**config.mk**
```make
export PLATFORM = ihp-sg13g2
export DESIGN_NAME = id_ex_stage_reg
export DESIGN_NICKNAME = d
export VERILOG_FILES = /design/src/rtl/id_ex_stage_reg.sv
export SDC_FILE = /design/constraint.sdc
export NUM_CORES = 1
export LEC_CHECK = 0
export ABC_CLOCK_PERIOD_IN_PS = 1300
export BUFFER_PORTS_ARGS = -buffer_cell sg13g2_buf_2
export CAP_MARGIN = 0
export CORE_ASPECT_RATIO = 1.4
export CORE_MARGIN = 20
export CORE_UTILIZATION = 46
export CTS_CLUSTER_DIAMETER = 80
export DETAILED_ROUTE_END_ITERATION = 8
export PLACE_DENSITY = 0.82
export SLEW_MARGIN = 10
export SYNTH_ARGS = -nofsm -noshare
export SYNTH_HDL_FRONTEND = slang
export SYNTH_SLANG_ARGS = --single-unit
```
**constraint.sdc**
```tcl
create_clock -name clk -period 1.3 [get_ports clk]
set_input_delay 0.195 -clock clk [delete_from_list [all_inputs] [get_ports clk]]
set_output_delay 0.195 -clock clk [all_outputs]
set_load 0.02 [all_outputs]
```
**src/rtl/id_ex_stage_reg.sv**
```systemverilog
// ============================================================================
//  Module      : id_ex_stage_reg
//  Description : ID/EX pipeline register of the 5-stage MIPS pipeline, with
//                the load-use interlock. A load in EX or in MA whose
//                destination is a source of the instruction in ID holds PC
//                and IF/ID (Stall) and sends a bubble into EX. A taken
//                branch/jump (Flush) kills the ID instruction and cancels
//                the stall.
//  Options     : `define ID_EX_PERF_CNT_EN adds the StallCnt / FlushCnt
//                event counters.
//  Revision    : 1.0  initial release
// ============================================================================
`timescale 1ns/1ps
`default_nettype none

module id_ex_stage_reg #(
  parameter int unsigned DW     = 32,
  parameter logic [31:0] NOP_IR = 32'h0000_0000
) (
  input  logic          clk,
  input  logic          rst,
  // instruction in ID
  input  logic [31:0]   IF_ID_IR,
  input  logic [DW-1:0] IF_ID_PC4,
  input  logic [DW-1:0] ID_A,
  input  logic [DW-1:0] ID_B,
  input  logic [DW-1:0] ID_Imm,
  input  logic          ID_RegWr,
  input  logic          ID_MemtoReg,
  input  logic          ID_MemWr,
  input  logic [3:0]    ID_ALUCtr,
  // instruction in MA (second load-use window)
  input  logic [31:0]   EX_MA_IR,
  input  logic          EX_MA_RegWr,
  input  logic          EX_MA_MemtoReg,
  // wrong-path kill from EX
  input  logic          Flush,
  // registered ID/EX contents
  output logic [31:0]   ID_EX_IR,
  output logic [DW-1:0] ID_EX_PC4,
  output logic [DW-1:0] ID_EX_A,
  output logic [DW-1:0] ID_EX_B,
  output logic [DW-1:0] ID_EX_Imm,
  output logic          ID_EX_RegWr,
  output logic          ID_EX_MemtoReg,
  output logic          ID_EX_MemWr,
  output logic [3:0]    ID_EX_ALUCtr,
  output logic          ID_EX_Valid,
`ifdef ID_EX_PERF_CNT_EN
  output logic [31:0]   StallCnt,
  output logic [31:0]   FlushCnt,
`endif
  output logic          Stall
);

  // Opcodes whose rt field is read as a source operand.
  localparam logic [5:0] c_OP_RTYPE = 6'b000000;
  localparam logic [5:0] c_OP_BEQ   = 6'b000100;
  localparam logic [5:0] c_OP_BNE   = 6'b000101;
  localparam logic [5:0] c_OP_SW    = 6'b101011;

  // True when the instruction with this opcode reads register rt.
  function automatic logic uses_rt(input logic [5:0] op);
    return (op == c_OP_RTYPE) || (op == c_OP_BEQ) ||
           (op == c_OP_BNE)   || (op == c_OP_SW);
  endfunction

  // True when a producer that is a load (RegWr & MemtoReg) writes a
  // non-zero register that the consumer reads. $0 is hard-wired, so a
  // dependency on it never needs to wait.
  function automatic logic load_hit(
    input logic [4:0] dst,
    input logic       reg_wr,
    input logic       mem_to_reg,
    input logic [4:0] src_rs,
    input logic [4:0] src_rt,
    input logic       rt_is_src
  );
    return reg_wr && mem_to_reg && (dst != 5'd0) &&
           ((dst == src_rs) || (rt_is_src && (dst == src_rt)));
  endfunction

  // Source fields of the instruction in ID.
  logic [5:0] w_id_op;
  logic [4:0] w_id_rs;
  logic [4:0] w_id_rt;
  logic       w_id_uses_rt;

  assign w_id_op      = IF_ID_IR[31:26];
  assign w_id_rs      = IF_ID_IR[25:21];
  assign w_id_rt      = IF_ID_IR[20:16];
  assign w_id_uses_rt = uses_rt(w_id_op);

  // Load destinations are the rt field of the load.
  logic [4:0] w_ex_dst;
  logic [4:0] w_ma_dst;

  assign w_ex_dst = ID_EX_IR[20:16];
  assign w_ma_dst = EX_MA_IR[20:16];

  // Only the destination field of the MA instruction matters here.
  logic unused_ex_ma_bits;
  assign unused_ex_ma_bits = ^{EX_MA_IR[31:21], EX_MA_IR[15:0]};

  // Hazard windows: the load is one stage ahead (EX) or two (MA). Loads are
  // only forwardable from MA/WB, so both windows block the consumer.
  // EX carries a valid bit; MA bubbles are recognised by RegWr=0.
  logic w_haz_ex;
  logic w_haz_ma;
  logic w_hazard;

  assign w_haz_ex = ID_EX_Valid &&
                    load_hit(w_ex_dst, ID_EX_RegWr, ID_EX_MemtoReg,
                             w_id_rs, w_id_rt, w_id_uses_rt);
  assign w_haz_ma = load_hit(w_ma_dst, EX_MA_RegWr, EX_MA_MemtoReg,
                             w_id_rs, w_id_rt, w_id_uses_rt);
  assign w_hazard = w_haz_ex || w_haz_ma;

  // A flushed ID instruction is wrong-path, so there is nothing to hold.
  assign Stall = w_hazard && !Flush;

  // Pipeline register: reset and flush/stall load a bubble, otherwise
  // the decoded ID instruction moves into EX.
  always_ff @(posedge clk) begin
    if (rst) begin
      ID_EX_IR       <= NOP_IR;
      ID_EX_PC4      <= '0;
      ID_EX_A        <= '0;
      ID_EX_B        <= '0;
      ID_EX_Imm      <= '0;
      ID_EX_RegWr    <= 1'b0;
      ID_EX_MemtoReg <= 1'b0;
      ID_EX_MemWr    <= 1'b0;
      ID_EX_ALUCtr   <= 4'h0;
      ID_EX_Valid    <= 1'b0;
    end else if (Flush || Stall) begin
      ID_EX_IR       <= NOP_IR;
      ID_EX_PC4      <= '0;
      ID_EX_A        <= '0;
      ID_EX_B        <= '0;
      ID_EX_Imm      <= '0;
      ID_EX_RegWr    <= 1'b0;
      ID_EX_MemtoReg <= 1'b0;
      ID_EX_MemWr    <= 1'b0;
      ID_EX_ALUCtr   <= 4'h0;
      ID_EX_Valid    <= 1'b0;
    end else begin
      ID_EX_IR       <= IF_ID_IR;
      ID_EX_PC4      <= IF_ID_PC4;
      ID_EX_A        <= ID_A;
      ID_EX_B        <= ID_B;
      ID_EX_Imm      <= ID_Imm;
      ID_EX_RegWr    <= ID_RegWr;
      ID_EX_MemtoReg <= ID_MemtoReg;
      ID_EX_MemWr    <= ID_MemWr;
      ID_EX_ALUCtr   <= ID_ALUCtr;
      ID_EX_Valid    <= 1'b1;
    end
  end

`ifdef ID_EX_PERF_CNT_EN
  // Event counters: one count per edge with Stall / Flush, wrapping.
  always_ff @(posedge clk) begin
    if (rst) begin
      StallCnt <= 32'h0;
      FlushCnt <= 32'h0;
    end else begin
      StallCnt <= StallCnt + {31'h0, Stall};
      FlushCnt <= FlushCnt + {31'h0, Flush};
    end
  end
`endif

endmodule

`default_nettype wire

```
==> results of run 1 <==
-- layout by cell type, fill, tap and decap left out, drive strengths merged --
cell	instances
a21o	1
a21oi	1
a221oi	5
a22oi	2
and2	1
buf	481
dfrbpq	168
dlygate4sd3	158
inv	177
nand2	5
nand3	1
nand4	1
nor2	166
nor2b	1
nor4	6
o21ai	1
or2	6
or4	1
tiehi	168
xor2	16
-- power groups by stage --
stage               clock network (mW)  registers, mW  logic [mW]
CTS                               5.41           7.27        1.20
detailed placement                   0           7.32       0.851
floorplan                            0           7.44       0.290
global placement                     0           7.32       0.834
finish                            5.65           7.29        1.55
global route                      5.86           7.29        1.62
-- worst register-to-register path, stage delays in order, from the launching register on --
cell and delay [ns]:
dfrbpq_2 0.20, nor4_2 0.17, a221oi_1 0.14, buf_1 0.10
a221oi_1 0.20, o21ai_1 0.12, buf_2 0.12, buf_16 0.09
buf_16 0.10, buf_16 0.08, nor2_2 0.08
-- worst paths after layout --
kind / start / endpoint / slack, ns / depth (start not counted)
hold / removal: IF_ID_IR[25] / ID_EX_IR[25] / 0.08 / 4
setup / recovery: ID_EX_IR[18] / Stall / -0.24 / 7
hold reg to reg: ID_EX_IR[18] / ID_EX_IR[30] / 0.85 / 6
setup reg to reg: ID_EX_IR[17] / ID_EX_A[23] / -0.23 / 10
-- registers in the layout, indices dropped and copies added (netlist names) --
| name | cells |
|---|---|
| ID_EX_B | 32 |
| ID_EX_ALUCtr | 4 |
| ID_EX_MemWr | 1 |
| ID_EX_MemtoReg | 1 |
| ID_EX_Imm | 32 |
| ID_EX_A | 32 |
| ID_EX_Valid | 1 |
| ID_EX_IR | 32 |
| ID_EX_PC4 | 32 |
| ID_EX_RegWr | 1 |
-- kinds of logic after synthesis --
logic type	share of synthesized area, %
simple gates	15.4
buf+inv	11.0
compound gates	1.07
xor+xnor	1.99
other cells	0.0621
flops	70.5
-- through the flow --
step / hold slack (ns) / TNS (ns) / instances / power [mW] / worst slack [ns]
2_1_floorplan: 0.279 / 0 / 738 / 7.73 / 0.0930
3_3_place_gp: 0.341 / -10.07 / 1129 / 8.15 / -0.113
3_5_place_dp: 0.342 / -13.65 / 1129 / 8.17 / -0.137
4_1_cts: 0.0112 / -4.04 / 1351 / 13.9 / -0.192
5_1_grt: 0.0481 / -43.24 / 1366 / 14.8 / -0.339
6_report: 0.0793 / -26.60 / 1366 / 14.5 / -0.238
-- area by class of cell --
cell class                 count  area [sq um]  share of cell area (%)
clock buffer                  49          1500                    6.77
sequential                   168          8240                    37.1
clock inverter                 8          43.5                   0.196
inverter                     169           925                    4.16
multi-input combinational    214          2420                    10.9
timing repair buffer         590          7870                    35.4
tie                          168          1220                    5.49
-- what timing repair did --
item / in CTS / in global routing
setup buffers: 9 / 14
hold buffers: 157 / 1
setup endpoints to repair: 135 / 168
cloned: 0 / 0
gates resized for setup: 34 / 136
hold endpoints to repair: 157 / 1
pin swaps: 6 / 16
-- per-layer routing --
| metal | global-route usage (%) | part of all wire (%) | up-vias |
|---|---|---|---|
| Metal3 | 17.8 | 36 | 502 |
| Metal4 | 1.90 | 10 | 0 |
| Metal2 | 41.2 | 54 | 3620 |
| Metal1 | - | - | 3165 |
| Metal5 | 0 | 0 | - |
==> impl_metrics.ini, run 1 <==
[synthesis]
synth.cell_area_sq_um = 11700
synth_common_cells = inv_1, dfrbpq_1, nor2_2
synth-main-ff-cell = dfrbpq_1
syn_inst = 571
yosys.area.top_type = dfrbpq_1
synth.distinct_cells = 23
yosys_warnings = 1
synth_top_area_share_pct = 70.5
synthTopCellsByArea = dfrbpq_1, nor2_2, inv_1
synth.most_common_cell = inv_1
synth_seq_cells = 168
syn_area_per_cell_sq_um = 20.5
seq_area_frac_synth_pct = 70.5

[power]
clkPwrFrac_pct = 39.0
p_comb_share_pct = 10.7
p_sw_share_pct = 19.0
p_per_area_nw_per_um2 = 652
seqPwrFrac_pct = 50.3
power.internal_mw = 11.7
peakVddDrop_uv = 4800
leakagePower_nw = 461
power.switching_mw = 2.76

[timing]
drv_fanout = 1
tightest_slew_ns = 0.270
relSlewSlack_pct = 89.2
layout_setup_ws_ns = -0.238
min_period_ns = 1.54
setup_violations = 168
finalHoldViolCount = 0
fin_crit_sh_pct = 118
max_freq_ghz = 0.650
final.setup_skew_ns = 0.0150
grt_setup_unrepaired = true
report.final.slew_viol_count = 0

[floorplanning]
fp-row-count = 49
num_tap_cells = 0
die_height_microns = 229
start_util_pct = 46.9
coreArea_sq_um = 24900
die_w_microns = 175
io_pins = 373
die_area_sq_um = 39900

[critical_path]
cpPeakStageDelay_ns = 0.21
worstPathMaxFanout = 5
end_kind = output pin
crit_buf_inv = 2
crit_path_start_kind = flop
cp.arrival_ns = 1.34
critPathSlowestCell = dfrbpq_2
crit_type = flop to output pin
required_ns = 1.11
cp_common_cell = or2_1
cp_top_family = compound AO/OA/AOI/OAI gates
crit_chain = or2_1 > a221oi_1 > a22oi_1 > buf_1 > or2_1 > a21oi_2 > buf_8

[status]
status = finished with violations
violations = max-fanout violations, negative setup slack

[route]
ant_nets = 0
vias = 7287
wl_metal2_microns = 26700
drtIter0Drc = 659
drtPass1Iterations = 4
drc = 0
wl_microns = 49900
dr_wl_metal3_microns = 18000
vias_per_cell = 5.33
wl_per_cell_microns = 36.5
wl_metal4_microns = 5140

[final_layout]
stdcell_area_sq_um = 22200
drive_gt1_share_pct = 45.5
fin_nets = 1564
areaGrowthSynthToFinish_pct = 90.2
final_core_util_pct = 89.3
diodes = 0
fillCellCount = 582

[placed_design]
dpl-instance-area_sq_um = 16400
place.gp.congestion = 0.604
dp_hpwl_microns = 24200
portBuffers = 345

[clock_network]
clock_sinks = 168
cts-root-buf = buf_8
path_clk_slew_ns = 0.03
tritoncts = built
htree_levels = 5
numCtsBuffers = 49
insertion_delay_ns = 0.38
clock_path_buffers = 3

[global_route]
grt_usage_pct = 14.4
grt_max_degree = 17
grt_pass1_wl_microns = 60200
grt.overflow.total = 0
antenna_found_initial = 0
first_global_vias = 6649

[hold_path]
min_path_type = input port to flop

[job]
drv_cap = 0
No activity file was read; power rests on OpenSTA's default activity.
==> inputs of run 2 (changes only) <==
SKIP_CTS_REPAIR_TIMING = 1   (was not set)
==> run 2 against run 1 <==
Net effect: the flow still finishes with violations (max-fanout violations, negative setup slack); power fell by 0.73%; final cell count is 0.66% lower; fmax is 2.2% lower; critical path type unchanged; critical endpoint unchanged.
==> impl_metrics.ini, run 2 (synthesized netlist as in run 1, its figures left out) <==
[clock_network]
htree_levels = 5
numCtsBuffers = 49
clock_path_buffers = 3
path_clk_slew_ns = 0.02
insertion_delay_ns = 0.37
tritoncts = built
cts-root-buf = buf_8
clock_sinks = 168

[final_layout]
stdcell_count = 1357
drive_gt1_share_pct = 45.2
fillCellCount = 563
areaGrowthSynthToFinish_pct = 88.3
mostFrequentLayoutCell = buf_2
mostFrequentLayoutCells = buf_2, inv_1, tiehi
fin_nets = 1555
diodes = 0
ff_latch_area_sq_um = 8240
multi_input_area_sq_um = 2410

[power]
seqPwrFrac_pct = 50.7
p_comb_share_pct = 10.5
p_total_mw = 14.4
leakagePower_nw = 478
power.switching_mw = 2.68
p_sw_share_pct = 18.6
power.internal_mw = 11.7
p_per_area_nw_per_um2 = 654
peakVddDrop_uv = 7120
clkPwrFrac_pct = 38.9

[global_route]
use_metal3_pct = 14.2
grt_pass1_wl_microns = 43000
grt_usage_pct = 10.3
first_global_vias = 5101
metal2_usage_pct = 28.6
metal4_usage_pct = 0.0803
antenna_found_initial = 0
grt-busiest-layer = Metal2
grt_max_degree = 17
grt.overflow.total = 0

[placed_design]
portBuffers = 345
place.gp.congestion = 0.604
dp.cells = 1129
dp_hpwl_microns = 24200
dp_slack_ns = -0.137

[floorplanning]
die_area_sq_um = 39900
start_util_pct = 46.9
die_height_microns = 229
coreArea_sq_um = 24900
io_pins = 373
fp-row-count = 49
num_tap_cells = 0
die_w_microns = 175

[critical_path]
cp.arrival_ns = 1.38
cp_top_family = buffers and inverters
crit_buf_inv = 3
end_kind = output pin
worstPathMaxFanout = 4
crit_path_start_kind = flop
critPathSlowestCell = dfrbpq_2
crit_type = flop to output pin
required_ns = 1.11
crit_chain = nor4_2 > buf_1 > a221oi_1 > buf_1 > a22oi_1 > a21oi_2 > buf_8
reg2reg_slack_ns = -0.21
cpPeakStageDelay_ns = 0.22
cp_common_cell = buf_1

[timing]
setup_violations = 168
fin_crit_sh_pct = 121
max_freq_ghz = 0.636
finalHoldViolCount = 0
relSlewSlack_pct = 89.1
drv_fanout = 1
final.setup_skew_ns = 0.0124
report.final.slew_viol_count = 0
tightest_slew_ns = 0.273
layout_setup_ws_ns = -0.272
min_period_ns = 1.57
grt_setup_unrepaired = true

[route]
wl_microns = 46300
drtPass1Iterations = 4
vias = 7050
ant_nets = 0
vias_per_cell = 5.20
drtIter0Drc = 589
wl_per_cell_microns = 34.1
drc = 0

[hold_path]
min_path_type = input port to flop

[status]
violations = max-fanout violations, negative setup slack
status = finished with violations

[job]
drv_cap = 0
==> run 2: cell types whose count changed in the layout (fill, tap and decap cells not counted), sizes merged <==
cell         previous run  this run
buf                   481       473
dlygate4sd3           158       157
==> run 2: layout make-up <==
cell class / count / share of cell area (%)
clock buffers: 49 / 6.84
clock inverters: 8 / 0.198
inverters: 169 / 4.21
multi-input cells: 214 / 10.9
flip-flops and latches: 168 / 37.5
tie cells: 168 / 5.54
repair buffers: 581 / 34.8
==> run 2: per-stage QoR <==
stage / area, sq um / hold slack (ns) / TNS [ns] / utilization [%]
6_report: 22000 / 0.0123 / -23.89 / 88.3
5_1_grt: 22000 / -0.00859 / -36.23 / 88.3
4_1_cts: 18000 / -0.0557 / -4.43 / 72.1
3_5_place_dp: 16400 / 0.342 / -13.65 / 65.9
3_3_place_gp: 16400 / 0.341 / -10.07 / 65.9
2_1_floorplan: 12900 / 0.279 / 0 / -
==> run 2: worst reg2reg max path, delay by kind of cell (launching register included) <==
family,cells,stage delay [ns]
buffers and inverters,4,0.45
flip-flops,1,0.22
AO/OA/AOI/OAI,3,0.44
AND/OR/NAND/NOR,2,0.27
==> run 2: worst paths after layout <==
check,from,endpoint,depth (start not counted)
min,ID_A[9],ID_EX_A[9],3
min reg2reg,ID_EX_MemtoReg,ID_EX_IR[30],6
max,ID_EX_IR[17],Stall,7
max reg2reg,ID_EX_IR[17],ID_EX_A[25],9
==> run 2: metal layers <==
metal | up-vias | wire length (microns) | part of all wire, %
Metal5 | - | 28 | 0.060
Metal4 | 5 | 4380 | 9.5
Metal3 | 442 | 16800 | 36
Metal2 | 3457 | 25100 | 54
Metal1 | 3146 | - | -
==> run 2: power groups by stage <==
| stage | clock network [mW] | logic, mW | registers [mW] |
|---|---|---|---|
| finish | 5.59 | 1.50 | 7.29 |
| global route | 5.81 | 1.58 | 7.29 |
| CTS | 5.41 | 0.864 | 7.27 |
| detailed placement | 0 | 0.851 | 7.32 |
| global placement | 0 | 0.834 | 7.32 |
| floorplan | 0 | 0.290 | 7.44 |
==> inputs of run 3 (changes only) <==
CORE_UTILIZATION = 25   (was 46)
PLACE_DENSITY = not set   (was 0.82)
==> run 3 against run 2 <==
Net effect: the flow still finishes with violations (max-fanout violations, negative setup slack); critical path type unchanged; critical endpoint unchanged; sequential cell count unchanged; worst hold slack improved by 0.032 ns; largest cell class unchanged; die area is 65% higher.
==> impl_metrics.ini, run 3 (synthesized netlist as in run 1, its figures left out) <==
[final_layout]
areaGrowthSynthToFinish_pct = 88.3
drive_gt1_share_pct = 45.2
stdcell_area_sq_um = 22000
mostFrequentLayoutCells = buf_2, inv_1, tiehi
fillCellCount = 2451
fin_nets = 1557
mostFrequentLayoutCell = buf_2
diodes = 0

[placed_design]
place.gp.congestion = 0.590
dp_hpwl_microns = 25200
portBuffers = 345
dpl-instance-area_sq_um = 16400
dp_slack_ns = -0.190

[status]
violations = max-fanout violations, negative setup slack
status = finished with violations

[floorplanning]
die_w_microns = 223
fp-row-count = 66
coreArea_sq_um = 45500
num_tap_cells = 0
io_pins = 373
start_util_pct = 25.7
die_height_microns = 296
die_area_sq_um = 65900

[route]
wl_per_cell_microns = 27.0
drc = 0
vias = 5923
wl_microns = 36700
drtIter0Drc = 286
vias_per_cell = 4.36
ant_nets = 0
drtPass1Iterations = 4

[hold_path]
min_path_type = input port to flop

[clock_network]
htree_levels = 5
clock_sinks = 168
tritoncts = built
numCtsBuffers = 49
cts-root-buf = buf_8
clock_path_buffers = 3
path_clk_slew_ns = 0.03
insertion_delay_ns = 0.37

[critical_path]
cp_top_family = simple AND/OR/NAND/NOR gates
critPathSlowestCell = dfrbpq_2
reg2reg_slack_ns = -0.15
crit_buf_inv = 2
end_kind = output pin
crit_chain = xor2_1 > nor4_2 > a22oi_1 > buf_1 > or2_1 > a21oi_1 > buf_2
crit_type = flop to output pin
required_ns = 1.11
cp.arrival_ns = 1.33
crit_path_start_kind = flop
cpPeakStageDelay_ns = 0.20
worstPathMaxFanout = 4

[power]
p_per_area_nw_per_um2 = 640
leakagePower_nw = 1710
peakVddDrop_uv = 7510

[timing]
final.setup_skew_ns = 0.00695
grt_setup_unrepaired = true
setup-tns-final_ns = -17.81
drv_fanout = 1
relSlewSlack_pct = 92.2
report.final.slew_viol_count = 0
fin_crit_sh_pct = 117
tightest_slew_ns = 0.196
max_freq_ghz = 0.657
layout_setup_ws_ns = -0.223
finalHoldViolCount = 0
min_period_ns = 1.52
setup_violations = 168

[global_route]
grt_pass1_wl_microns = 41700
grt_max_degree = 17
grt.overflow.total = 0
first_global_vias = 5162
grt_usage_pct = 5.92
antenna_found_initial = 0

[job]
drv_cap = 0
run 3: metrics by stage:
stage                     utilization, %  hold WS [ns]  std cells  power (mW)
after floorplan                        -         0.279        738        7.73
final                               48.3        0.0439       1359        14.1
after global placement              36.0         0.342       1128        8.17
after CTS                           39.4       -0.0714       1185        13.6
after detailed placement            36.0         0.343       1128        8.18
after global routing                48.3        0.0343       1359        14.5
run 3: tightest hold or removal path, stage by stage:
cell    delay (ns)
buf_2         0.06
buf_1         0.06
inv_1         0.04
nor2_2        0.03
run 3: final timing paths:
path / from / end / cells after the start
worst max-delay path: ID_EX_IR[17] / Stall / 7
worst min-delay path: IF_ID_IR[28] / ID_EX_IR[28] / 4
worst max register to register: ID_EX_IR[16] / ID_EX_ALUCtr[1] / 10
worst min register to register: ID_EX_RegWr / ID_EX_IR[30] / 5
run 3: power by group:
part	internal, mW	switching (mW)	total (mW)
combinational	0.806	0.615	1.42
clock	3.67	1.73	5.40
sequential	7.23	0.0418	7.27
total	11.7	2.38	14.1
run 3: cell type report:
class | count | area (sq um) | share of cell area (%)
Sequential cell | 168 | 8240 | 37.5
Timing Repair Buffer | 583 | 7650 | 34.8
Multi-Input combinational cell | 214 | 2410 | 11.0
Clock buffer | 49 | 1500 | 6.84
Tie cell | 168 | 1220 | 5.54
Inverter | 169 | 925 | 4.21
Clock inverter | 8 | 43.5 | 0.198
run 3: layer usage:
metal   routed length (microns)  global-route usage [%]  up-vias
Metal2                    20500                    14.0     2643
Metal5                        7                       0        -
Metal4                      958                   0.110        2
Metal1                        -                       -     3153
Metal3                    15200                    9.87      125
